**src/rtl/if_fetch_stage_pkg.sv**
```systemverilog
// Shared constants for the instruction-fetch stage and its helpers.
package if_fetch_stage_pkg;

    localparam int unsigned WORD_W    = 32;
    localparam logic [31:0] RESET_PC  = 32'hBFC0_0000;
    localparam logic [31:0] EXC_ENTRY = 32'hBFC0_0380;
    localparam logic [31:0] NOP_INST  = 32'h0000_0000;
    localparam logic [31:0] BUBBLE_PC = 32'h0000_0000;
    localparam logic [31:0] PC_STEP   = 32'h0000_0004;

endpackage

```
**src/rtl/fetch_hold_buf.sv**
```systemverilog
// One-entry holding buffer: keeps a fetched word alive while the pipeline is stalled.
module fetch_hold_buf #(
    parameter int unsigned W = 32
) (
    input  logic         clk,
    input  logic         rst,
    input  logic         capture,
    input  logic         clear,
    input  logic [W-1:0] din,
    output logic         valid,
    output logic [W-1:0] dout
);

    logic         valid_q, valid_d;
    logic [W-1:0] data_q, data_d;

    // Clear wins over capture so a refresh or resume always empties the entry.
    always_comb begin
        valid_d = valid_q;
        data_d  = data_q;
        if (clear) begin
            valid_d = 1'b0;
        end else if (capture) begin
            valid_d = 1'b1;
            data_d  = din;
        end
    end

    always_ff @(posedge clk) begin
        if (rst) begin
            valid_q <= 1'b0;
            data_q  <= '0;
        end else begin
            valid_q <= valid_d;
            data_q  <= data_d;
        end
    end

    assign valid = valid_q;
    assign dout  = data_q;

endmodule

```
**src/rtl/if_fetch_stage.sv**
```systemverilog
// Instruction fetch: next-PC selection, SRAM request, stall holding buffer and IF/ID register.
module if_fetch_stage #(
    parameter int unsigned     XLEN     = 32,
    parameter logic [XLEN-1:0] RESET_PC = XLEN'(if_fetch_stage_pkg::RESET_PC)
) (
    input  logic            clk,
    input  logic            rst,
    input  logic            if_id_stall,
    input  logic            if_id_refresh,
    input  logic [XLEN-1:0] exc_pc,
    input  logic            id_br_taken,
    input  logic [XLEN-1:0] id_br_target,
    output logic            inst_sram_en,
    output logic [XLEN-1:0] inst_sram_addr,
    input  logic [XLEN-1:0] inst_sram_rdata,
    output logic [XLEN-1:0] id_pc,
    output logic [XLEN-1:0] id_inst,
    output logic            id_adel
);

    import if_fetch_stage_pkg::*;

    logic [XLEN-1:0] pc_f_q, pc_f_d;
    logic            f_valid_q, f_valid_d;
    logic [XLEN-1:0] id_pc_q, id_pc_d;
    logic [XLEN-1:0] id_inst_q, id_inst_d;
    logic            id_adel_q, id_adel_d;

    logic [XLEN-1:0] npc;
    logic [XLEN-1:0] fdata;
    logic [XLEN-1:0] buf_inst;
    logic            buf_valid;
    logic            buf_capture;
    logic            stall_eff;
    logic            f_adel;

    // Refresh overrides stall: a flush always moves the front end.
    assign stall_eff = if_id_stall && !if_id_refresh;

    // A stalled ID re-presents its branch, so redirect only when not stalled.
    always_comb begin
        npc = pc_f_q + XLEN'(PC_STEP);
        if (if_id_refresh) begin
            npc = exc_pc;
        end else if (if_id_stall) begin
            npc = pc_f_q;
        end else if (id_br_taken) begin
            npc = id_br_target;
        end
    end

    assign inst_sram_en   = !rst && !stall_eff;
    assign inst_sram_addr = npc;

    assign buf_capture = stall_eff && f_valid_q && !buf_valid;
    assign fdata       = buf_valid ? buf_inst : inst_sram_rdata;
    assign f_adel      = |pc_f_q[1:0];

    fetch_hold_buf #(
        .W (XLEN)
    ) u_hold_buf (
        .clk     (clk),
        .rst     (rst),
        .capture (buf_capture),
        .clear   (!stall_eff),
        .din     (inst_sram_rdata),
        .valid   (buf_valid),
        .dout    (buf_inst)
    );

    always_comb begin
        pc_f_d    = pc_f_q;
        f_valid_d = f_valid_q;
        id_pc_d   = id_pc_q;
        id_inst_d = id_inst_q;
        id_adel_d = id_adel_q;

        if (!stall_eff) begin
            pc_f_d    = npc;
            f_valid_d = 1'b1;
        end

        // Misaligned fetches carry a nop and the error flag instead of SRAM data.
        if (if_id_refresh || (!stall_eff && !f_valid_q)) begin
            id_pc_d   = XLEN'(BUBBLE_PC);
            id_inst_d = XLEN'(NOP_INST);
            id_adel_d = 1'b0;
        end else if (!stall_eff) begin
            id_pc_d   = pc_f_q;
            id_inst_d = f_adel ? XLEN'(NOP_INST) : fdata;
            id_adel_d = f_adel;
        end
    end

    always_ff @(posedge clk) begin
        if (rst) begin
            pc_f_q    <= RESET_PC - XLEN'(PC_STEP);
            f_valid_q <= 1'b0;
            id_pc_q   <= XLEN'(BUBBLE_PC);
            id_inst_q <= XLEN'(NOP_INST);
            id_adel_q <= 1'b0;
        end else begin
            pc_f_q    <= pc_f_d;
            f_valid_q <= f_valid_d;
            id_pc_q   <= id_pc_d;
            id_inst_q <= id_inst_d;
            id_adel_q <= id_adel_d;
        end
    end

    assign id_pc   = id_pc_q;
    assign id_inst = id_inst_q;
    assign id_adel = id_adel_q;

endmodule

```
**config.mk**
```make
export PLATFORM = ihp-sg13g2
export DESIGN_NAME = if_fetch_stage
export DESIGN_NICKNAME = d
export VERILOG_FILES = /design/src/rtl/if_fetch_stage_pkg.sv /design/src/rtl/fetch_hold_buf.sv /design/src/rtl/if_fetch_stage.sv
export SDC_FILE = /design/constraint.sdc
export NUM_CORES = 1
export LEC_CHECK = 0
export BUFFER_PORTS_ARGS = -buffer_cell sg13g2_buf_2
export CAP_MARGIN = 20
export CORE_ASPECT_RATIO = 0.9
export CORE_MARGIN = 20
export CORE_UTILIZATION = 60
export DETAILED_ROUTE_END_ITERATION = 10
export PLACE_DENSITY = 0.88
export RECOVER_POWER = 50
export SETUP_SLACK_MARGIN = 0.15
export SYNTH_ARGS = -nofsm -noshare
export SYNTH_HDL_FRONTEND = slang
export SYNTH_HIERARCHICAL = 1
export SYNTH_SLANG_ARGS = --single-unit
```
**constraint.sdc**
```tcl
create_clock -name clk -period 4.1 [get_ports clk]
set_input_delay 0.205 -clock clk [delete_from_list [all_inputs] [get_ports clk]]
set_output_delay 0.205 -clock clk [all_outputs]
set_load 0.02 [all_outputs]
```
**ihp-sg13g2_excerpts/config.mk**
```make
# From ihp-sg13g2/config.mk (excerpt)
# A value set with ?= is a default, which the design's own settings replace.
export DONT_USE_CELLS += \
sg13g2_lgcp_1 \
sg13g2_sighold \
sg13g2_slgcp_1 \
sg13g2_dfrbp_2
export IO_PLACER_V ?= Metal2
export IO_PLACER_H ?= Metal3
export MIN_ROUTING_LAYER    ?= Metal2
export MAX_ROUTING_LAYER    ?= Metal5
```
**ihp-sg13g2_excerpts/tech.lef**
```lef
# From ihp-sg13g2/lef/sg13g2_tech.lef (excerpt)
LAYER Metal1
  TYPE ROUTING ;
  DIRECTION HORIZONTAL ;
  PITCH 0.42 ;
  WIDTH 0.16 ;
END Metal1
LAYER Metal2
  TYPE ROUTING ;
  DIRECTION VERTICAL ;
  PITCH 0.48 ;
  WIDTH 0.20 ;
END Metal2
LAYER Metal3
  TYPE ROUTING ;
  DIRECTION HORIZONTAL ;
  PITCH 0.42 ;
  WIDTH 0.20 ;
END Metal3
LAYER Metal4
  TYPE ROUTING ;
  DIRECTION VERTICAL ;
  PITCH 0.48 ;
  WIDTH 0.20 ;
END Metal4
LAYER Metal5
  TYPE ROUTING ;
  DIRECTION HORIZONTAL ;
  PITCH 0.42 ;
  WIDTH 0.20 ;
END Metal5
# From ihp-sg13g2/lef/sg13g2_stdcell.lef (excerpt)
SITE CoreSite
  CLASS CORE ;
  SIZE 0.48 BY 3.78 ;
END CoreSite
```
**ihp-sg13g2_excerpts/setRC.tcl**
```tcl
# From ihp-sg13g2/setRC.tcl (excerpt)
# Resistance in kohm and capacitance in pF, per um of wire. Final timing uses extracted values instead.
set_layer_rc -layer Metal2 -resistance 2.53519E-03 -capacitance 1.69121E-04
set_layer_rc -layer Metal3 -resistance 1.54329E-03 -capacitance 1.82832E-04
set_layer_rc -layer Metal4 -resistance 6.31424E-04 -capacitance 1.66454E-04
set_layer_rc -layer Metal5 -resistance 6.84051E-04 -capacitance 8.57431E-05
set_wire_rc -signal -resistance 2.07259E-03 -capacitance 1.73072E-04
set_wire_rc -clock -resistance 2.48603E-03 -capacitance 1.44812E-04
```
**ihp-sg13g2_excerpts/cells.lib**
```liberty
/* Excerpt of the cell library that the flow read, with its values unchanged. It holds, for a
   selection of cell families, the type with the most instances after synthesis of run 1. It also
   covers part of the worst setup path after synthesis of run 1. Some of that path's arcs have their
   delay table, with only the index points near the path's slews and loads. Where several tables fit
   an arc's edges, the slowest sets its delay; tables that set no delay on this path are left out.
   Further tables are examples, with their first few index points only. Other cells, attributes and
   tables are omitted. */
/* ihp-sg13g2/lib/sg13g2_stdcell_typ_1p20V_25C.lib */
library (sg13g2_stdcell_typ_1p20V_25C) {
  delay_model : table_lookup;
  capacitive_load_unit (1,pf);
  leakage_power_unit : "1pW";
  time_unit : "1ns";
  voltage_unit : "1V";
  nom_temperature : 25;
  nom_voltage : 1.2;
  operating_conditions (sg13g2_stdcell_typ_1p20V_25C) {
    process : 1;
    temperature : 25;
    voltage : 1.2;
  }
  lu_table_template (TIMING_DELAY_7x7ds1) {
    variable_1 : input_net_transition;
    variable_2 : total_output_net_capacitance;
  }
  power_lut_template (passive_POWER_7x1ds1) {
    variable_1 : input_transition_time;
  }
  cell (sg13g2_a22oi_1) {
    area : 10.8486;
    cell_leakage_power : 138.865;
    pin (Y) {
      direction : "output";
      function : "!((A1*A2)+(B1*B2))";
      max_capacitance : 0.3;
    }
    pin (A1) {
      direction : "input";
      capacitance : 0.00310361;
      rise_capacitance : 0.00308057;
      fall_capacitance : 0.00312665;
    }
    pin (A2) {
      direction : "input";
      capacitance : 0.00309569;
      rise_capacitance : 0.00314706;
      fall_capacitance : 0.00304433;
    }
    pin (B1) {
      direction : "input";
      capacitance : 0.00303787;
      rise_capacitance : 0.00317505;
      fall_capacitance : 0.0029007;
    }
    pin (B2) {
      direction : "input";
      capacitance : 0.00301539;
      rise_capacitance : 0.00307879;
      fall_capacitance : 0.002952;
    }
  }
  cell (sg13g2_buf_16) {
    area : 45.36;
    pin (X) {
      direction : "output";
      function : "A";
      max_capacitance : 4.8;
      timing () {
        related_pin : "A";
        timing_sense : positive_unate;
        timing_type : combinational;
        cell_rise (TIMING_DELAY_7x7ds1) {
          index_1 ("0.0186, 0.0966");
          index_2 ("0.001, 0.3744, 0.624");
          values ( \
            "0.0559696, 0.129942, 0.174003", \
            "0.09361, 0.168776, 0.212744" \
          );
        }
      }
    }
    pin (A) {
      direction : "input";
      capacitance : 0.0170499;
      rise_capacitance : 0.0173358;
      fall_capacitance : 0.016764;
    }
  }
  cell (sg13g2_buf_2) {
    area : 9.072;
    pin (X) {
      direction : "output";
      function : "A";
      max_capacitance : 0.6;
      timing () {
        related_pin : "A";
        timing_sense : positive_unate;
        timing_type : combinational;
        cell_fall (TIMING_DELAY_7x7ds1) {
          index_1 ("0.0186, 0.0966");
          index_2 ("0.001, 0.0468");
          values ( \
            "0.0610477, 0.122568", \
            "0.0973287, 0.160149" \
          );
        }
      }
    }
    pin (A) {
      direction : "input";
      capacitance : 0.00261926;
      rise_capacitance : 0.002663;
      fall_capacitance : 0.00257552;
    }
  }
  cell (sg13g2_dfrbpq_1) {
    area : 48.9888;
    cell_leakage_power : 510.516;
    pin (Q) {
      direction : "output";
      function : "IQ";
      max_capacitance : 0.3;
    }
    pin (CLK) {
      direction : "input";
      capacitance : 0.00276968;
      rise_capacitance : 0.00296935;
      fall_capacitance : 0.00253673;
      internal_power () {
        rise_power (passive_POWER_7x1ds1) {
          index_1 ("0.0186, 0.0966");
          values ( \
            "0.0110468, 0.0106605" \
          );
        }
      }
    }
    pin (D) {
      direction : "input";
      capacitance : 0.00141962;
      rise_capacitance : 0.00140953;
      fall_capacitance : 0.00142972;
    }
    pin (RESET_B) {
      direction : "input";
      capacitance : 0.00508666;
      rise_capacitance : 0.00509659;
      fall_capacitance : 0.00507838;
    }
    ff (IQ,IQN) {
      clear : "RESET_B'";
      clocked_on : "CLK";
      next_state : "D";
    }
  }
  cell (sg13g2_inv_1) {
    area : 5.4432;
    pin (Y) {
      direction : "output";
      function : "!(A)";
      max_capacitance : 0.3;
      timing () {
        related_pin : "A";
        timing_sense : negative_unate;
        timing_type : combinational;
        cell_fall (TIMING_DELAY_7x7ds1) {
          index_1 ("0.0186, 0.0966");
          index_2 ("0.001, 0.0234");
          values ( \
            "0.0198838, 0.0721482", \
            "0.0396842, 0.11785" \
          );
        }
      }
    }
    pin (A) {
      direction : "input";
      capacitance : 0.00286745;
      rise_capacitance : 0.0029192;
      fall_capacitance : 0.00281571;
    }
  }
  cell (sg13g2_mux2_1) {
    area : 18.144;
    cell_leakage_power : 246.339;
    pin (X) {
      direction : "output";
      function : "(!S*A0)+(S*A1)";
      max_capacitance : 0.3;
      timing () {
        related_pin : "S";
        timing_sense : negative_unate;
        timing_type : combinational;
        when : "(A0 * !A1)";
        cell_fall (TIMING_DELAY_7x7ds1) {
          index_1 ("0.0186, 0.0966");
          index_2 ("0.001, 0.0234");
          values ( \
            "0.138607, 0.204684", \
            "0.171992, 0.237997" \
          );
        }
      }
    }
    pin (A0) {
      direction : "input";
      capacitance : 0.00278055;
      rise_capacitance : 0.00282301;
      fall_capacitance : 0.00273808;
    }
    pin (A1) {
      direction : "input";
      capacitance : 0.00288461;
      rise_capacitance : 0.0029269;
      fall_capacitance : 0.00284232;
    }
    pin (S) {
      direction : "input";
      capacitance : 0.00505031;
      rise_capacitance : 0.00509659;
      fall_capacitance : 0.00500403;
    }
  }
  cell (sg13g2_nand2_1) {
    area : 7.2576;
    cell_leakage_power : 81.2456;
    pin (Y) {
      direction : "output";
      function : "!(A*B)";
      max_capacitance : 0.3;
    }
    pin (A) {
      direction : "input";
      capacitance : 0.00288593;
      rise_capacitance : 0.00292764;
      fall_capacitance : 0.00284422;
    }
    pin (B) {
      direction : "input";
      capacitance : 0.00297812;
      rise_capacitance : 0.00309603;
      fall_capacitance : 0.0028602;
    }
  }
  cell (sg13g2_nor2b_1) {
    area : 9.072;
    cell_leakage_power : 130.258;
    pin (Y) {
      direction : "output";
      function : "!(A+!B_N)";
      max_capacitance : 0.3;
      timing () {
        related_pin : "B_N";
        timing_sense : positive_unate;
        timing_type : combinational;
        cell_rise (TIMING_DELAY_7x7ds1) {
          index_1 ("0.0186, 0.0966");
          index_2 ("0.001, 0.0234, 0.039");
          values ( \
            "0.0718906, 0.203199, 0.292994", \
            "0.105429, 0.236985, 0.327056" \
          );
        }
      }
    }
    pin (A) {
      direction : "input";
      capacitance : 0.00292348;
      rise_capacitance : 0.00299738;
      fall_capacitance : 0.00284958;
    }
    pin (B_N) {
      direction : "input";
      capacitance : 0.00226593;
      rise_capacitance : 0.00229613;
      fall_capacitance : 0.00223574;
    }
  }
}
```
## After elaboration in Yosys (flattened, before gate mapping)

Cells that the tools add are included.

| cells by class | value |
|---|---|
| $add $sub $neg | 1 |
| muxes and demuxes | 5 |
| bitwise logic cells | 1 |
| reduce and logical (&&, ||, !) cells | 15 |

Operators with widths:

| kind | count |
|---|---|
| $mux W32 | 5 |
| $add A32 B3 Y32 const B | 1 |
| $reduce_or A2 Y1 | 3 |
| $logic_and A1 B1 Y1 | 5 |
| $logic_not A1 Y1 | 5 |
| $reduce_and A2 Y1 | 1 |
| $logic_or A1 B1 Y1 | 1 |
| $not A1 Y1 | 1 |

| storage, ports and cells | value |
|---|---|
| flip-flop bits (word level) | 131 |
| output and inout port bits | 98 |
| logic and storage cells | 29 |

## Logic depth before layout (Yosys ltp)

Gate-level depths: netlist of run 1.

| depth | value |
|---|---|
| depth after elaboration | 6 |
| mapped depth | 10 |
| depth with buffers taken out | 5 |

## Modules after synthesis

Netlist of run 1, hierarchy kept.

Modules (own cells, without submodules):

| module | times used | cells each | area an instance (um^2) |
|---|---|---|---|
| if_fetch_stage | 1 | 728 | 11149.3 |
| fetch_hold_buf | 1 | 144 | 3053.6 |

## Worst setup path after synthesis of run 1

Ideal clock, no wire load.

| path | value |
|---|---|
| path kind | input to register |
| start | in if_id_stall |
| end | reg u_hold_buf.data_q[10], in the netlist u_hold_buf/dout[10] |
| arrival time | 1.310 ns |
| required time | 3.978 ns |
| setup slack | 2.668 ns |
| cell stages on the path | 10 |
| path buffers | 5 |
| cells stage by stage | buf_1 > nor2b_1 > buf_2 > inv_1 > buf_2 > nor3_1 > nor2b_2 > buf_8 > buf_16 > mux2_1 |

| on the way | value |
|---|---|
| word-level cells in the longest chain between the ends | 4 |

RTL lines:

| item | line | RTL |
|---|---|---|
| start, declared | if_fetch_stage.sv:8 | `input logic if_id_stall,` |
| $logic_and A1 B1 Y1 | if_fetch_stage.sv:38 | `assign stall_eff = if_id_stall && !if_id_refresh;` |
| $logic_and A1 B1 Y1 (2 in a row) | if_fetch_stage.sv:55 | `assign buf_capture = stall_eff && f_valid_q && !buf_valid;` |
| net buf_capture | if_fetch_stage.sv:33 | `logic buf_capture;` |
| $reduce_and A2 Y1 (no source line) | n/a |  |
| end signal, assigned | fetch_hold_buf.sv:35 | `data_q <= data_d;` |
| end, declared | fetch_hold_buf.sv:15 | `logic [W-1:0] data_q, data_d;` |

The timed path passes the listed nets, and every way through them passes these cells.
A chain may end at the register's enable or synchronous reset.

## Worst setup path after layout of run 1

| path | value |
|---|---|
| start | reg pc_f_q[8] |
| end | out inst_sram_addr[25] |

| on the way | value |
|---|---|
| word-level cells in the longest chain between the ends | 4 |

RTL lines:

| item | line | RTL |
|---|---|---|
| start, declared | if_fetch_stage.sv:23 | `logic [XLEN-1:0] pc_f_q, pc_f_d;` |
| start signal, assigned | if_fetch_stage.sv:97 | `pc_f_q <= RESET_PC - XLEN'(PC_STEP);` |
| start signal, assigned | if_fetch_stage.sv:103 | `pc_f_q <= pc_f_d;` |
| $add A32 B3 Y32 | if_fetch_stage.sv:42 | `npc = pc_f_q + XLEN'(PC_STEP);` |
| $mux W32 | if_fetch_stage.sv:47 | `end else if (id_br_taken) begin` |
| $mux W32 | if_fetch_stage.sv:45 | `end else if (if_id_stall) begin` |
| $mux W32 | if_fetch_stage.sv:43 | `if (if_id_refresh) begin` |
| end, declared | if_fetch_stage.sv:14 | `output logic [XLEN-1:0] inst_sram_addr,` |

No other way between the ends.

## Cells and area after synthesis of run 1, for the excerpt's cell types

Instances and area:

| library cell | count | area (um^2) |
|---|---|---|
| dfrbpq_1 | 131 | 6417.5 |
| nand2_1 | 101 | 733.0 |
| mux2_1 | 74 | 1342.7 |
| nor2b_1 | 74 | 671.3 |
| a22oi_1 | 54 | 585.8 |
| buf_2 | 35 | 317.5 |
| inv_1 | 18 | 98.0 |
| buf_16 | 3 | 136.1 |
| other types (29) | 382 | 3901.0 |
| all cells | 872 | 14202.9 |

## Cell delays on the worst setup path before layout of run 1

Ideal clock, no wire load.

| start of the path | value |
|---|---|
| path kind | input to register |
| input arrival | 0.2050 ns |

Arcs:

| library cell | arc | transitions | input slew (ns) | fanout | load capacitance (pF) | arc delay (ns) |
|---|---|---|---|---|---|---|
| buf_1 | A to X | rise to rise | 0.0000 | 7 | 0.0183 | 0.0923 |
| nor2b_1 | B_N to Y | rise to rise | 0.0831 | 1 | 0.0027 | 0.1094 |
| buf_2 | A to X | rise to rise | 0.0418 | 7 | 0.0213 | 0.0985 |
| inv_1 | A to Y | rise to fall | 0.0551 | 8 | 0.0213 | 0.0876 |
| buf_2 | A to X | fall to fall | 0.0757 | 11 | 0.0343 | 0.1330 |
| nor3_1 | C to Y | fall to rise | 0.0647 | 2 | 0.0057 | 0.1126 |
| nor2b_2 | B_N to Y | rise to rise | 0.1232 | 1 | 0.0087 | 0.1481 |
| buf_8 | A to X | rise to rise | 0.0616 | 5 | 0.0622 | 0.1008 |
| buf_16 | A to X | rise to rise | 0.0455 | 10 | 0.0510 | 0.0789 |
| mux2_1 | S to X | rise to fall | 0.0278 | 1 | 0.0014 | 0.1438 |

| at the end point | value |
|---|---|
| arrival time | 1.3100 ns |
| required time | 3.9783 ns |
| setup slack | 2.6683 ns |

==> tab_implementation.tex, run 1 <==
\begin{tabular}{lr}
\hline
Metric & Value \\
\hline
\multicolumn{2}{l}{\textbf{Final layout}} \\
N\_diodes & 0 \\
Commonest cells after routing, fill and taps aside & sg13g2\_buf\_1 (158), sg13g2\_dfrbpq\_1 (131), sg13g2\_tiehi (131), sg13g2\_buf\_2 (131), sg13g2\_nand2\_1 (101) \\
Net count of the finished layout & 1348 \\
Proportion of layout cells with a drive suffix above 1 & 15.1\% \\
Commonest non-fill, non-tap cell in the layout & sg13g2\_buf\_1 \\
P\&R area growth vs syn & 25.8\% \\
\multicolumn{2}{l}{\textbf{Detailed routing}} \\
Top sig layer & Metal5 \\
Routed wire length per instance & 27.6 um \\
Routed Metal3 length & 15.5 mm \\
Number of vias after detailed routing & 7480 \\
Total routed wire length on the Metal2 layer & 16.8 mm \\
Average via count per standard cell & 5.99 \\
Final wirelength & 34.5 mm \\
Number of antenna-violating nets in the routed design & 0 \\
DRC violation total after the first TritonRoute iteration & 509 \\
1st-pass router iterations & 5 \\
Metal4 routed wirelength & 2.05 mm \\
DRC Markers & 0 \\
\multicolumn{2}{l}{\textbf{Floorplanning}} \\
Number of rows created at floorplan & 37 \\
Die outline width & 202 um \\
Initial core utilization & 62.8\% \\
Die Outline Area & 37600 um\^{}2 \\
Boundary pin count & 199 \\
Floorplan die height & 186 um \\
Well-tap cell count & 0 \\
Core footprint & 22600 um\^{}2 \\
\multicolumn{2}{l}{\textbf{Synthesis}} \\
Fraction of the mapped netlist area in compound gates & 11.8\% \\
Largest family of logic cells by synthesized area & simple AND/OR/NAND/NOR gates \\
Portion of the post-synthesis area used by sequential elements & 45.2\% \\
Simple-gate portion of the synthesized area & 24.4\% \\
Unique cell type count in the Yosys netlist & 37 \\
Yosys reg bits & 131 \\
Number of warnings reported in the yosys synthesis log & 4 \\
Synthesized instance count & 872 \\
Cell area after synthesis & 14200 um\^{}2 \\
Multiplexer share of the synthesized area & 9.73\% \\
Average cell area after synthesis & 16.3 um\^{}2 \\
Fraction of synthesized cell area in xor and xnor cells & 0.102\% \\
\multicolumn{2}{l}{\textbf{STA}} \\
Shortest period the worst path allows & 2.09 ns \\
Highest clock rate & 0.479 GHz \\
Worst slew slack as a fraction of its limit & 79.8\% \\
Worst-margin pin slew & 0.505 ns \\
Number of hold-slack violations in the final timing report & 0 \\
Setup violations, final & 0 \\
TNS Setup & 0 ns \\
Share of the clock period used by the worst path after layout & 50.9\% \\
Final slew viol count & 0 \\
Unrepaired setup endpoints after global routing & no \\
Pins over their fanout limit & 1 \\
Final hold slack & 0.0551 ns \\
Skew final & 0.00632 ns \\
\multicolumn{2}{l}{\textbf{Setup path}} \\
Crit path arrival time & 1.88 ns \\
Reg2Reg Depth & 5 \\
Worst reg2reg startpoint & u\_hold\_buf/valid\$\_SDFFE\_PP0P\_ \\
FF-to-FF setup slack & 2.52 ns \\
WS Path Type & reg -> out \\
CP Buf/Inv Count & 2 \\
Worst path top cell family by delay & simple AND/OR/NAND/NOR gates \\
Critical Path Max Stage Delay & 0.36 ns \\
Cell chain of the critical path & nand4\_1 > nor3\_1 > buf\_1 > a21o\_1 > nand3\_1 > buf\_2 \\
Kind of end point of the critical path & primary output \\
Critical-path top delay cell & sg13g2\_nand4\_1 \\
Required arrival time at the worst endpoint & 3.89 ns \\
Largest fanout of any net on the critical path & 8 \\
Category of the worst setup path launch point & flip-flop \\
Endpoint of the lowest-slack register-to-register path & u\_hold\_buf/dout[4]\$\_SDFFE\_PP0P\_ \\
\multicolumn{2}{l}{\textbf{GRT}} \\
Initial antenna violation count & 0 \\
Global-route wire length before repair & 52.0 mm \\
Overflow left after global routing & 0 \\
Total global-route track usage & 12.2\% \\
Largest net degree at the start of global routing & 17 \\
Via count of the first global-routing pass & 7497 \\
\multicolumn{2}{l}{\textbf{Power and ir drop}} \\
Power density over cell area & 214 nW/um\^{}2 \\
Maximum resistive drop on vdd & 7.08 mV \\
Leakage & 420 nW \\
\multicolumn{2}{l}{\textbf{Clock network}} \\
Clock latency on the worst-skew pair & 0.37 ns \\
Max clock buf depth & 3 \\
Number of gates given a new drive strength after cts & 0 \\
Number of buffers inserted to repair setup after CTS & 0 \\
Clock root buffer & sg13g2\_buf\_8 \\
Total of hold buffers inserted after clock tree synthesis & 0 \\
CTS H-tree lvls & 5 \\
Inserted Clock Buffers & 49 \\
Clock net sink count & 131 \\
TritonCTS clock tree & done \\
Clk pin slew, worst setup/hold paths & 0.03 ns \\
\multicolumn{2}{l}{\textbf{Run status}} \\
Violated checks & max-fanout violations \\
Outcome & complete, but fails checks \\
\multicolumn{2}{l}{\textbf{Hold path}} \\
Cell depth of the worst min-delay path & 3 \\
Min-Delay Path Class & in -> reg \\
Worst hold path startpoint & exc\_pc[5] \\
Terminating pin of the worst hold path & pc\_f\_q[5]\$\_SDFFE\_PP1N\_ \\
\multicolumn{2}{l}{\textbf{Place}} \\
Routability-driven placement congestion ratio & 0.614 \\
Number of I/O port buffers & 198 \\
HPWL reported at the end of detailed placement & 27.0 mm \\
\multicolumn{2}{l}{\textbf{Run}} \\
Maxcap violations & 0 \\
\hline
\end{tabular}
## worst min-delay path: stages
cell            delay, ns
sg13g2_buf_2         0.07
sg13g2_nor3_1        0.04
sg13g2_a21oi_1       0.04
## how the worst max path moves through the flow
stage,slack [ns],cells past startpoint,start,to
floorplan,2.67,10,if_id_stall,u_hold_buf/dout[10]$_SDFFE_PP0P_
CTS,2.02,6,pc_f_q[5]$_SDFFE_PP1N_,inst_sram_addr[21]
detailed placement,2.32,8,if_id_stall,u_hold_buf/dout[4]$_SDFFE_PP0P_
global route,1.86,6,pc_f_q[5]$_SDFFE_PP1N_,inst_sram_addr[21]
global placement,2.41,8,if_id_stall,u_hold_buf/dout[3]$_SDFFE_PP0P_
finish,2.01,6,pc_f_q[8]$_SDFFE_PP1N_,inst_sram_addr[25]
## cells by family after synthesis
group	count (synthesis)
compound gates	160
xor+xnor	1
buf+inv	113
flops	131
mux	76
other cells	2
simple gates	389
## registers in the layout (all words and copies together) (netlist names)
signal,flops
u_hold_buf/dout,32
id_adel,1
u_hold_buf/valid,1
f_valid_q,1
id_pc,32
pc_f_q,32
id_inst,32
## metal layers
layer	track usage (%)	up-vias
Metal1	-	3765
Metal2	30.1	3374
Metal3	19.6	333
Metal4	0.338	8
Metal5	0	-
## Yosys cell counts, drive strengths merged
cell | number | area (um^2)
mux2 | 76 | 1380
nor2 | 66 | 479
nor2b | 75 | 684
and3 | 2 | 25.4
nand3 | 30 | 272
nor4 | 13 | 152
a22oi | 54 | 586
or3 | 6 | 76.2
nand3b | 11 | 140
and2 | 11 | 99.8
nand2b | 14 | 127
nand4 | 29 | 316
or2 | 5 | 45.4
buf | 94 | 1130
tiehi | 2 | 14.5
a21oi | 48 | 435
nor3 | 15 | 151
a21o | 22 | 279
or4 | 4 | 59.9
dfrbpq | 131 | 6420
a221oi | 9 | 131
o21ai | 27 | 245
xnor2 | 1 | 14.5
inv | 19 | 105
nand2 | 101 | 733
and4 | 7 | 105
## through the flow
step	std cells	setup slack [ns]	util, %	total power [mW]	instance area [um^2]
2_1_floorplan	1001	2.67	-	2.07	15100
3_3_place_gp	1196	2.41	72.8	2.18	16500
3_5_place_dp	1196	2.32	72.8	2.19	16500
4_1_cts	1248	2.02	79.5	3.83	18000
5_1_grt	1248	1.86	79.0	3.94	17900
6_report	1248	2.01	79.0	3.82	17900
## power by group
part | switching (mW) | internal, mW
registers | 0.0318 | 1.77
logic | 0.233 | 0.149
clock network | 0.481 | 1.16
## cell type report
class / instances / area, um^2
inverter: 19 / 105
multi-input combinational: 626 / 6540
timing repair buffer: 289 / 2340
clock inverter: 3 / 16.3
tie: 131 / 951
fill: 956 / 4760
clock buffer: 49 / 1500
sequential: 131 / 6420
No activity file was read; power rests on OpenSTA's default activity.
==> inputs of run 2 (changes only) <==
Settings changed: CORE_UTILIZATION 60 to 50, PLACE_DENSITY 0.88 to 0.78.
Clock period 4.1 ns to 1.7 ns, I/O delays scaled along.
==> run 2 against run 1 <==
  * Combinational power rose to 3.3 times the previous value
  * Non-clock buffer count increased by 159
  * Highest routed layer unchanged
  * Clock skew is 0.0048 ns higher
  * Worst hold slack worse by 0.027 ns
  * Power up 150%
  * Die area up 16%
  * Critical path type unchanged
  * Clock power is 140% higher
  * Critical path depth up 2
  * Via count grew 14%
  * The flow finishes with violations (max-fanout violations, negative setup slack)
  * Sequential power up 140%
  * Largest cell class unchanged
==> tab_implementation.tex, run 2 (synthesis gave the netlist of run 1 again) <==
\begin{tabular}{lr}
\hline
Metric & Value \\
\hline
\multicolumn{2}{l}{\textbf{Run status}} \\
Outcome & complete, but fails checks (unchanged) \\
Violated checks & max-fanout violations, negative setup slack (was max-fanout violations) \\
\multicolumn{2}{l}{\textbf{Detailed routing}} \\
1st-pass router iterations & 5 (unchanged) \\
DRC violation total after the first TritonRoute iteration & 701 (was 509) \\
DRC Markers & 0 (unchanged) \\
Average via count per standard cell & 6.07 (was 5.99) \\
Routed Metal3 length & 17.2 mm (was 15.5 mm) \\
Final wirelength & 40.3 mm (was 34.5 mm) \\
Number of antenna-violating nets in the routed design & 0 (unchanged) \\
Metal4 routed wirelength & 3.53 mm (was 2.05 mm) \\
Total routed wire length on the Metal2 layer & 19.5 mm (was 16.8 mm) \\
Number of vias after detailed routing & 8535 (was 7480) \\
Routed wire length per instance & 28.6 um (was 27.6 um) \\
\multicolumn{2}{l}{\textbf{Clock network}} \\
CTS H-tree lvls & 5 (unchanged) \\
Clock latency on the worst-skew pair & 0.37 ns (about the same) \\
Inserted Clock Buffers & 49 (unchanged) \\
Clk pin slew, worst setup/hold paths & 0.02 ns (was 0.03 ns) \\
Clock net sink count & 131 (unchanged) \\
TritonCTS clock tree & done (unchanged) \\
Max clock buf depth & 3 (unchanged) \\
Clock root buffer & sg13g2\_buf\_8 (unchanged) \\
\multicolumn{2}{l}{\textbf{Power and ir drop}} \\
Power density over cell area & 478 nW/um\^{}2 (was 214 nW/um\^{}2) \\
Leakage & 634 nW (was 420 nW) \\
Maximum resistive drop on vdd & 5.36 mV (was 7.08 mV) \\
\multicolumn{2}{l}{\textbf{Final layout}} \\
Area of all placed cells without fillers & 20000 um\^{}2 (was 17900 um\^{}2) \\
N\_diodes & 0 (unchanged) \\
Net count of the finished layout & 1507 (was 1348) \\
Number of filler instances in the final layout & 1175 (was 956) \\
Commonest non-fill, non-tap cell in the layout & sg13g2\_buf\_1 (unchanged) \\
P\&R area growth vs syn & 40.7\% (was 25.8\%) \\
Proportion of layout cells with a drive suffix above 1 & 19.4\% (was 15.1\%) \\
Commonest cells after routing, fill and taps aside & sg13g2\_buf\_1 (225), sg13g2\_buf\_2 (153), sg13g2\_tiehi (131) (was sg13g2\_buf\_1 (158), sg13g2\_dfrbpq\_1 (131), sg13g2\_tiehi (131), sg13g2\_buf\_2 (131), sg13g2\_nand2\_1 (101)) \\
Non-filler cells in the finished layout & 1407 (was 1248) \\
\multicolumn{2}{l}{\textbf{Setup path}} \\
Crit path arrival time & 1.64 ns (was 1.88 ns) \\
Kind of end point of the critical path & primary output (unchanged) \\
WS Path Type & reg -> out (unchanged) \\
Category of the worst setup path launch point & flip-flop (unchanged) \\
Required arrival time at the worst endpoint & 1.62 ns (was 3.89 ns) \\
Largest fanout of any net on the critical path & 6 (was 8) \\
\multicolumn{2}{l}{\textbf{Place}} \\
Total instance count after detailed placement & 1209 (was 1196) \\
Number of I/O port buffers & 198 (unchanged) \\
HPWL reported at the end of detailed placement & 27.7 mm (was 27.0 mm) \\
Routability-driven placement congestion ratio & 0.568 (was 0.614) \\
Instance area after placement & 16600 um\^{}2 (was 16500 um\^{}2) \\
\multicolumn{2}{l}{\textbf{GRT}} \\
Global-route wire length before repair & 57.3 mm (was 52.0 mm) \\
Largest net degree at the start of global routing & 17 (unchanged) \\
Initial antenna violation count & 0 (unchanged) \\
Total global-route track usage & 11.5\% (was 12.2\%) \\
Via count of the first global-routing pass & 8196 (was 7497) \\
Overflow left after global routing & 0 (unchanged) \\
\multicolumn{2}{l}{\textbf{STA}} \\
Unrepaired setup endpoints after global routing & yes (was no) \\
Number of hold-slack violations in the final timing report & 0 (unchanged) \\
Final slew viol count & 0 (unchanged) \\
Setup violations, final & 1 (was 0) \\
Share of the clock period used by the worst path after layout & 101\% \\
Worst slew slack as a fraction of its limit & 80.8\% (was 79.8\%) \\
Worst-margin pin slew & 0.481 ns (was 0.505 ns) \\
Skew final & 0.0111 ns (was 0.00632 ns) \\
Highest clock rate & 0.581 GHz \\
Shortest period the worst path allows & 1.72 ns \\
Final worst setup slack & -0.0200 ns (was 2.01 ns) \\
Pins over their fanout limit & 1 (unchanged) \\
TNS Setup & -0.0200 ns (was 0 ns) \\
\multicolumn{2}{l}{\textbf{Floorplanning}} \\
Well-tap cell count & 0 (unchanged) \\
Floorplan die height & 200 um (was 186 um) \\
Die Outline Area & 43500 um\^{}2 (was 37600 um\^{}2) \\
Initial core utilization & 51.7\% (was 62.8\%) \\
Core footprint & 27500 um\^{}2 (was 22600 um\^{}2) \\
Die outline width & 218 um (was 202 um) \\
Number of rows created at floorplan & 41 (was 37) \\
Boundary pin count & 199 (unchanged) \\
\multicolumn{2}{l}{\textbf{Run}} \\
Maxcap violations & 0 (unchanged) \\
\multicolumn{2}{l}{\textbf{Hold path}} \\
Min-Delay Path Class & in -> reg (unchanged) \\
\hline
\end{tabular}
[run 2: changes by cell type in the layout (fill, tap and decap cells not counted), sizes merged]
cell         delta
dlygate4sd3    +53
buf           +106
[run 2: worst max-delay path, cell delays in order, from the launching register on]
cell and delay (ns):
sg13g2_dfrbpq_2 0.20, sg13g2_nand4_1 0.17, sg13g2_buf_2 0.13, sg13g2_or3_1 0.19
sg13g2_buf_8 0.10, sg13g2_buf_1 0.07, sg13g2_o21ai_1 0.13, sg13g2_nand3_1 0.13
sg13g2_buf_2 0.14
[run 2: per-stage QoR]
step	util (%)	hold WS [ns]	worst slack, ns	total power, mW
2_1_floorplan	-	0.202	0.388	5.00
3_3_place_gp	60.4	0.281	0.314	5.29
3_5_place_dp	60.4	0.277	0.277	5.30
4_1_cts	71.4	0.00102	0.124	9.42
5_1_grt	72.8	0.00654	-0.122	9.80
6_report	72.8	0.0280	-0.0200	9.55
[run 2: layout make-up]
| class | count | area (um^2) | area share [%] |
|---|---|---|---|
| clock buffers | 49 | 1500 | 7.52 |
| clock inverters | 3 | 16.3 | 0.0817 |
| multi-input cells | 626 | 6700 | 33.5 |
| flip-flops and latches | 131 | 6460 | 32.3 |
| tie cells | 131 | 951 | 4.76 |
| inverters | 19 | 105 | 0.526 |
| repair buffers | 448 | 4260 | 21.3 |
[run 2: worst paths after layout]
kind                                             start                 endpoint  cells after the start  slack (ns)
worst max register to register  pc_f_q[5]$_SDFFE_PP1N_  pc_f_q[24]$_SDFFE_PP1N_                     13        0.02
worst min register to register  id_pc[19]$_SDFFE_PP0N_   id_pc[19]$_SDFFE_PP0N_                      2        0.29
worst max-delay path            pc_f_q[5]$_SDFFE_PP1N_       inst_sram_addr[23]                      8       -0.02
worst min-delay path                         exc_pc[0]   pc_f_q[0]$_SDFFE_PP0N_                      3        0.03
[run 2: repair_timing]
item	4_1_cts	5_1_grt
resized for setup	55	32
hold buffers	51	2
setup endpoints to repair	25	28
pin swaps	34	42
cloned	0	0
setup buffers	59	34
endpoints found under the hold margin	53	2
[run 2: layer usage]
layer   up-vias  part of all wire (%)  global-route usage (%)
Metal4       17                   8.8                    1.02
Metal3      560                    43                    18.1
Metal5        -                  0.19                       0
Metal2     3878                    48                    28.1
Metal1     4080                     -                       -
[run 2: power breakdown]
group / total [mW] / internal (mW) / switching (mW)
sequential: 4.35 / 4.29 / 0.0629
combinational: 1.24 / 0.550 / 0.687
clock: 3.96 / 2.79 / 1.17
==> inputs of run 3 (changes only) <==
Settings changed: BUFFER_PORTS_ARGS -buffer_cell sg13g2_buf_2 to -buffer_cell sg13g2_buf_1, SETUP_SLACK_MARGIN 0.15 to unset.
==> run 3 against run 2 <==
  * Routed wire length down 7.8%
  * Power down 1.9%
  * Non-clock buffer count fell by 55
  * Sequential power hardly changed
  * The flow finishes with violations (max-fanout violations)
  * Largest cell class unchanged
  * Die area is the same
  * First-iteration DRC count is 30% lower
  * Fmax increased by 4.3%
==> tab_implementation.tex, run 3 (synthesis gave the netlist of run 1 again) <==
\begin{tabular}{lr}
\hline
Metric & Value \\
\hline
\multicolumn{2}{l}{\textbf{Setup path}} \\
Largest fanout of any net on the critical path & 7 (was 6) \\
Kind of end point of the critical path & primary output (unchanged) \\
FF-to-FF setup slack & 0.17 ns (was 0.02 ns) \\
Endpoint of the lowest-slack register-to-register path & pc\_f\_q[13]\$\_SDFFE\_PP1N\_ (was pc\_f\_q[24]\$\_SDFFE\_PP1N\_) \\
WS Path Type & reg -> out (unchanged) \\
Worst reg2reg startpoint & pc\_f\_q[2]\$\_SDFFE\_PP1N\_ (was pc\_f\_q[5]\$\_SDFFE\_PP1N\_) \\
Crit path arrival time & 1.56 ns (was 1.64 ns) \\
Required arrival time at the worst endpoint & 1.62 ns (about the same) \\
CP Buf/Inv Count & 3 (was 4) \\
Critical-path top delay cell & sg13g2\_nand4\_1 (was sg13g2\_dfrbpq\_2) \\
Critical Path Max Stage Delay & 0.22 ns (was 0.20 ns) \\
Category of the worst setup path launch point & flip-flop (unchanged) \\
Reg2Reg Depth & 5 (was 13) \\
Worst path top cell family by delay & simple AND/OR/NAND/NOR gates (unchanged) \\
Cell chain of the critical path & buf\_1 > nand4\_1 > buf\_1 > or3\_1 > a21o\_1 > nand2b\_1 > buf\_1 (was nand4\_1 > buf\_2 > or3\_1 > buf\_8 > buf\_1 > o21ai\_1 > nand3\_1 > buf\_2) \\
Crit path top cell by count & sg13g2\_buf\_1 (was sg13g2\_buf\_2) \\
\multicolumn{2}{l}{\textbf{Power and ir drop}} \\
Share of power burned in registers & 46.5\% (was 45.6\%) \\
Maximum resistive drop on vdd & 8.43 mV (was 5.36 mV) \\
Final Total Pwr & 9.37 mW (was 9.55 mW) \\
Proportion of total power due to net switching & 19.6\% (was 20.1\%) \\
Power dissipated by switching net loads & 1.84 mW (was 1.92 mW) \\
Internal power component & 7.53 mW (was 7.63 mW) \\
Portion of total power attributed to the clock network & 42.0\% (was 41.5\%) \\
Leakage & 654 nW (was 634 nW) \\
Power density over cell area & 489 nW/um\^{}2 (was 478 nW/um\^{}2) \\
Share of power burned in combinational logic & 11.5\% (was 13.0\%) \\
\multicolumn{2}{l}{\textbf{Place}} \\
Routability-driven placement congestion ratio & 0.566 (was 0.568) \\
HPWL reported at the end of detailed placement & 27.6 mm (was 27.7 mm) \\
Worst setup slack before clock tree synthesis & 0.225 ns (was 0.277 ns) \\
Number of I/O port buffers & 198 (unchanged) \\
\multicolumn{2}{l}{\textbf{Final layout}} \\
Commonest non-fill, non-tap cell in the layout & sg13g2\_buf\_1 (unchanged) \\
N\_diodes & 0 (unchanged) \\
Total area of multi-input combinational cells & 6640 um\^{}2 (was 6700 um\^{}2) \\
P\&R area growth vs syn & 34.9\% (was 40.7\%) \\
Proportion of layout cells with a drive suffix above 1 & 9.02\% (was 19.4\%) \\
Number of filler instances in the final layout & 1287 (was 1175) \\
Net count of the finished layout & 1452 (was 1507) \\
Area of all sequential standard cells & 6450 um\^{}2 (was 6460 um\^{}2) \\
Commonest cells after routing, fill and taps aside & sg13g2\_buf\_1 (308), sg13g2\_tiehi (131), sg13g2\_dfrbpq\_1 (112) (was sg13g2\_buf\_1 (225), sg13g2\_buf\_2 (153), sg13g2\_tiehi (131)) \\
Final Util & 69.8\% (was 72.8\%) \\
\multicolumn{2}{l}{\textbf{STA}} \\
TNS Setup & 0 ns (was -0.0200 ns) \\
Number of hold-slack violations in the final timing report & 0 (unchanged) \\
Shortest period the worst path allows & 1.65 ns (was 1.72 ns) \\
Skew final & 0.00735 ns (was 0.0111 ns) \\
Highest clock rate & 0.606 GHz (was 0.581 GHz) \\
Pins over their fanout limit & 1 (unchanged) \\
Worst slew slack as a fraction of its limit & 75.9\% (was 80.8\%) \\
Final slew viol count & 0 (unchanged) \\
Share of the clock period used by the worst path after layout & 97.0\% (was 101\%) \\
Setup violations, final & 0 (was 1) \\
Final worst setup slack & 0.0502 ns (was -0.0200 ns) \\
Unrepaired setup endpoints after global routing & yes (unchanged) \\
Final hold slack & 0.0245 ns (was 0.0280 ns) \\
Worst-margin pin slew & 0.605 ns (was 0.481 ns) \\
\multicolumn{2}{l}{\textbf{Clock network}} \\
Max clock buf depth & 3 (unchanged) \\
Clock root buffer & sg13g2\_buf\_8 (unchanged) \\
Clock latency on the worst-skew pair & 0.37 ns (about the same) \\
CTS H-tree lvls & 5 (unchanged) \\
Clock net sink count & 131 (unchanged) \\
TritonCTS clock tree & done (unchanged) \\
Inserted Clock Buffers & 49 (unchanged) \\
Clk pin slew, worst setup/hold paths & 0.03 ns (was 0.02 ns) \\
\multicolumn{2}{l}{\textbf{Floorplanning}} \\
Core footprint & 27500 um\^{}2 (unchanged) \\
Well-tap cell count & 0 (unchanged) \\
Die outline width & 218 um (unchanged) \\
Floorplan die height & 200 um (unchanged) \\
Boundary pin count & 199 (unchanged) \\
Number of rows created at floorplan & 41 (unchanged) \\
Initial core utilization & 51.7\% (unchanged) \\
Die Outline Area & 43500 um\^{}2 (unchanged) \\
\multicolumn{2}{l}{\textbf{Run status}} \\
Violated checks & max-fanout violations (was max-fanout violations, negative setup slack) \\
Outcome & complete, but fails checks (unchanged) \\
\multicolumn{2}{l}{\textbf{Hold path}} \\
Worst hold path startpoint & exc\_pc[1] (was exc\_pc[0]) \\
Terminating pin of the worst hold path & pc\_f\_q[1]\$\_SDFFE\_PP0N\_ (was pc\_f\_q[0]\$\_SDFFE\_PP0N\_) \\
Cell depth of the worst min-delay path & 3 (unchanged) \\
Min-Delay Path Class & in -> reg (unchanged) \\
\multicolumn{2}{l}{\textbf{GRT}} \\
Largest net degree at the start of global routing & 17 (unchanged) \\
Via count of the first global-routing pass & 7983 (was 8196) \\
Global-route wire length before repair & 55.1 mm (was 57.3 mm) \\
Total global-route track usage & 11.1\% (was 11.5\%) \\
Initial antenna violation count & 0 (unchanged) \\
Overflow left after global routing & 0 (unchanged) \\
\multicolumn{2}{l}{\textbf{Detailed routing}} \\
DRC Markers & 0 (unchanged) \\
1st-pass router iterations & 5 (unchanged) \\
Routed wire length per instance & 27.5 um (was 28.6 um) \\
Number of vias after detailed routing & 7982 (was 8535) \\
Final wirelength & 37.1 mm (was 40.3 mm) \\
Average via count per standard cell & 5.90 (was 6.07) \\
DRC violation total after the first TritonRoute iteration & 492 (was 701) \\
Number of antenna-violating nets in the routed design & 0 (unchanged) \\
\multicolumn{2}{l}{\textbf{Run}} \\
Maxcap violations & 0 (unchanged) \\
\hline
\end{tabular}
-- run 3: cell count changes in the layout (fill, tap and decap cells not counted), sizes merged --
cell	previous run	this run
dlygate4sd3	53	54
buf	444	388
-- run 3: worst register-to-register path: stages, from the launching register on --
cell	delay, ns
sg13g2_dfrbpq_2	0.22
sg13g2_and4_2	0.24
sg13g2_and4_2	0.27
sg13g2_mux2_1	0.21
sg13g2_o21ai_1	0.10
sg13g2_dlygate4sd3_1	0.38
-- run 3: cell type report --
cell class | instances | share of cell area [%]
Clock inverter | 3 | 0.0852
Inverter | 19 | 0.549
Multi-Input combinational cell | 626 | 34.7
Sequential cell | 131 | 33.7
Clock buffer | 49 | 7.85
Tie cell | 131 | 4.96
Timing Repair Buffer | 393 | 18.2
-- run 3: worst max path at each step --
stage	startpoint	cells after the start	to
2_1_floorplan	if_id_stall	10	u_hold_buf/dout[10]$_SDFFE_PP0P_
5_1_grt	pc_f_q[13]$_SDFFE_PP1N_	7	inst_sram_addr[28]
3_5_place_dp	if_id_stall	7	u_hold_buf/dout[8]$_SDFFE_PP0P_
3_3_place_gp	pc_f_q[20]$_SDFFE_PP1N_	5	inst_sram_addr[30]
6_report	pc_f_q[3]$_SDFFE_PP1N_	7	inst_sram_addr[8]
4_1_cts	pc_f_q[9]$_SDFFE_PP1N_	5	inst_sram_addr[13]
-- run 3: metrics by stage --
| step | instances | area [um^2] |
|---|---|---|
| 6_report | 1352 | 19200 |
| 5_1_grt | 1352 | 19200 |
| 2_1_floorplan | 1001 | 15100 |
| 3_3_place_gp | 1208 | 16300 |
| 3_5_place_dp | 1208 | 16300 |
| 4_1_cts | 1329 | 18900 |
-- run 3: power by group through the flow --
| stage | sequential (mW) | clock, mW | combinational, mW |
|---|---|---|---|
| CTS | 4.35 | 3.96 | 0.996 |
| floorplan | 4.37 | 0 | 0.631 |
| finish | 4.36 | 3.94 | 1.07 |
| global route | 4.37 | 4.11 | 1.16 |
| global placement | 4.37 | 0 | 0.863 |
| detailed placement | 4.38 | 0 | 0.876 |
-- run 3: what timing repair did --
action                                  CTS  global route
resized for setup                        13            45
cloned                                    0             0
hold buffers                             54             0
hold endpoints to repair                 57             0
endpoints found under the setup margin   18            24
pin swaps                                 9            14
setup buffers                            15            23
-- run 3: per-layer routing --
layer	share of wire, %	routed length, um	global-route usage [%]
Metal2	50	18500	27.5
Metal3	43	16000	17.3
Metal4	6.8	2530	0.866
Metal5	0.13	49	0
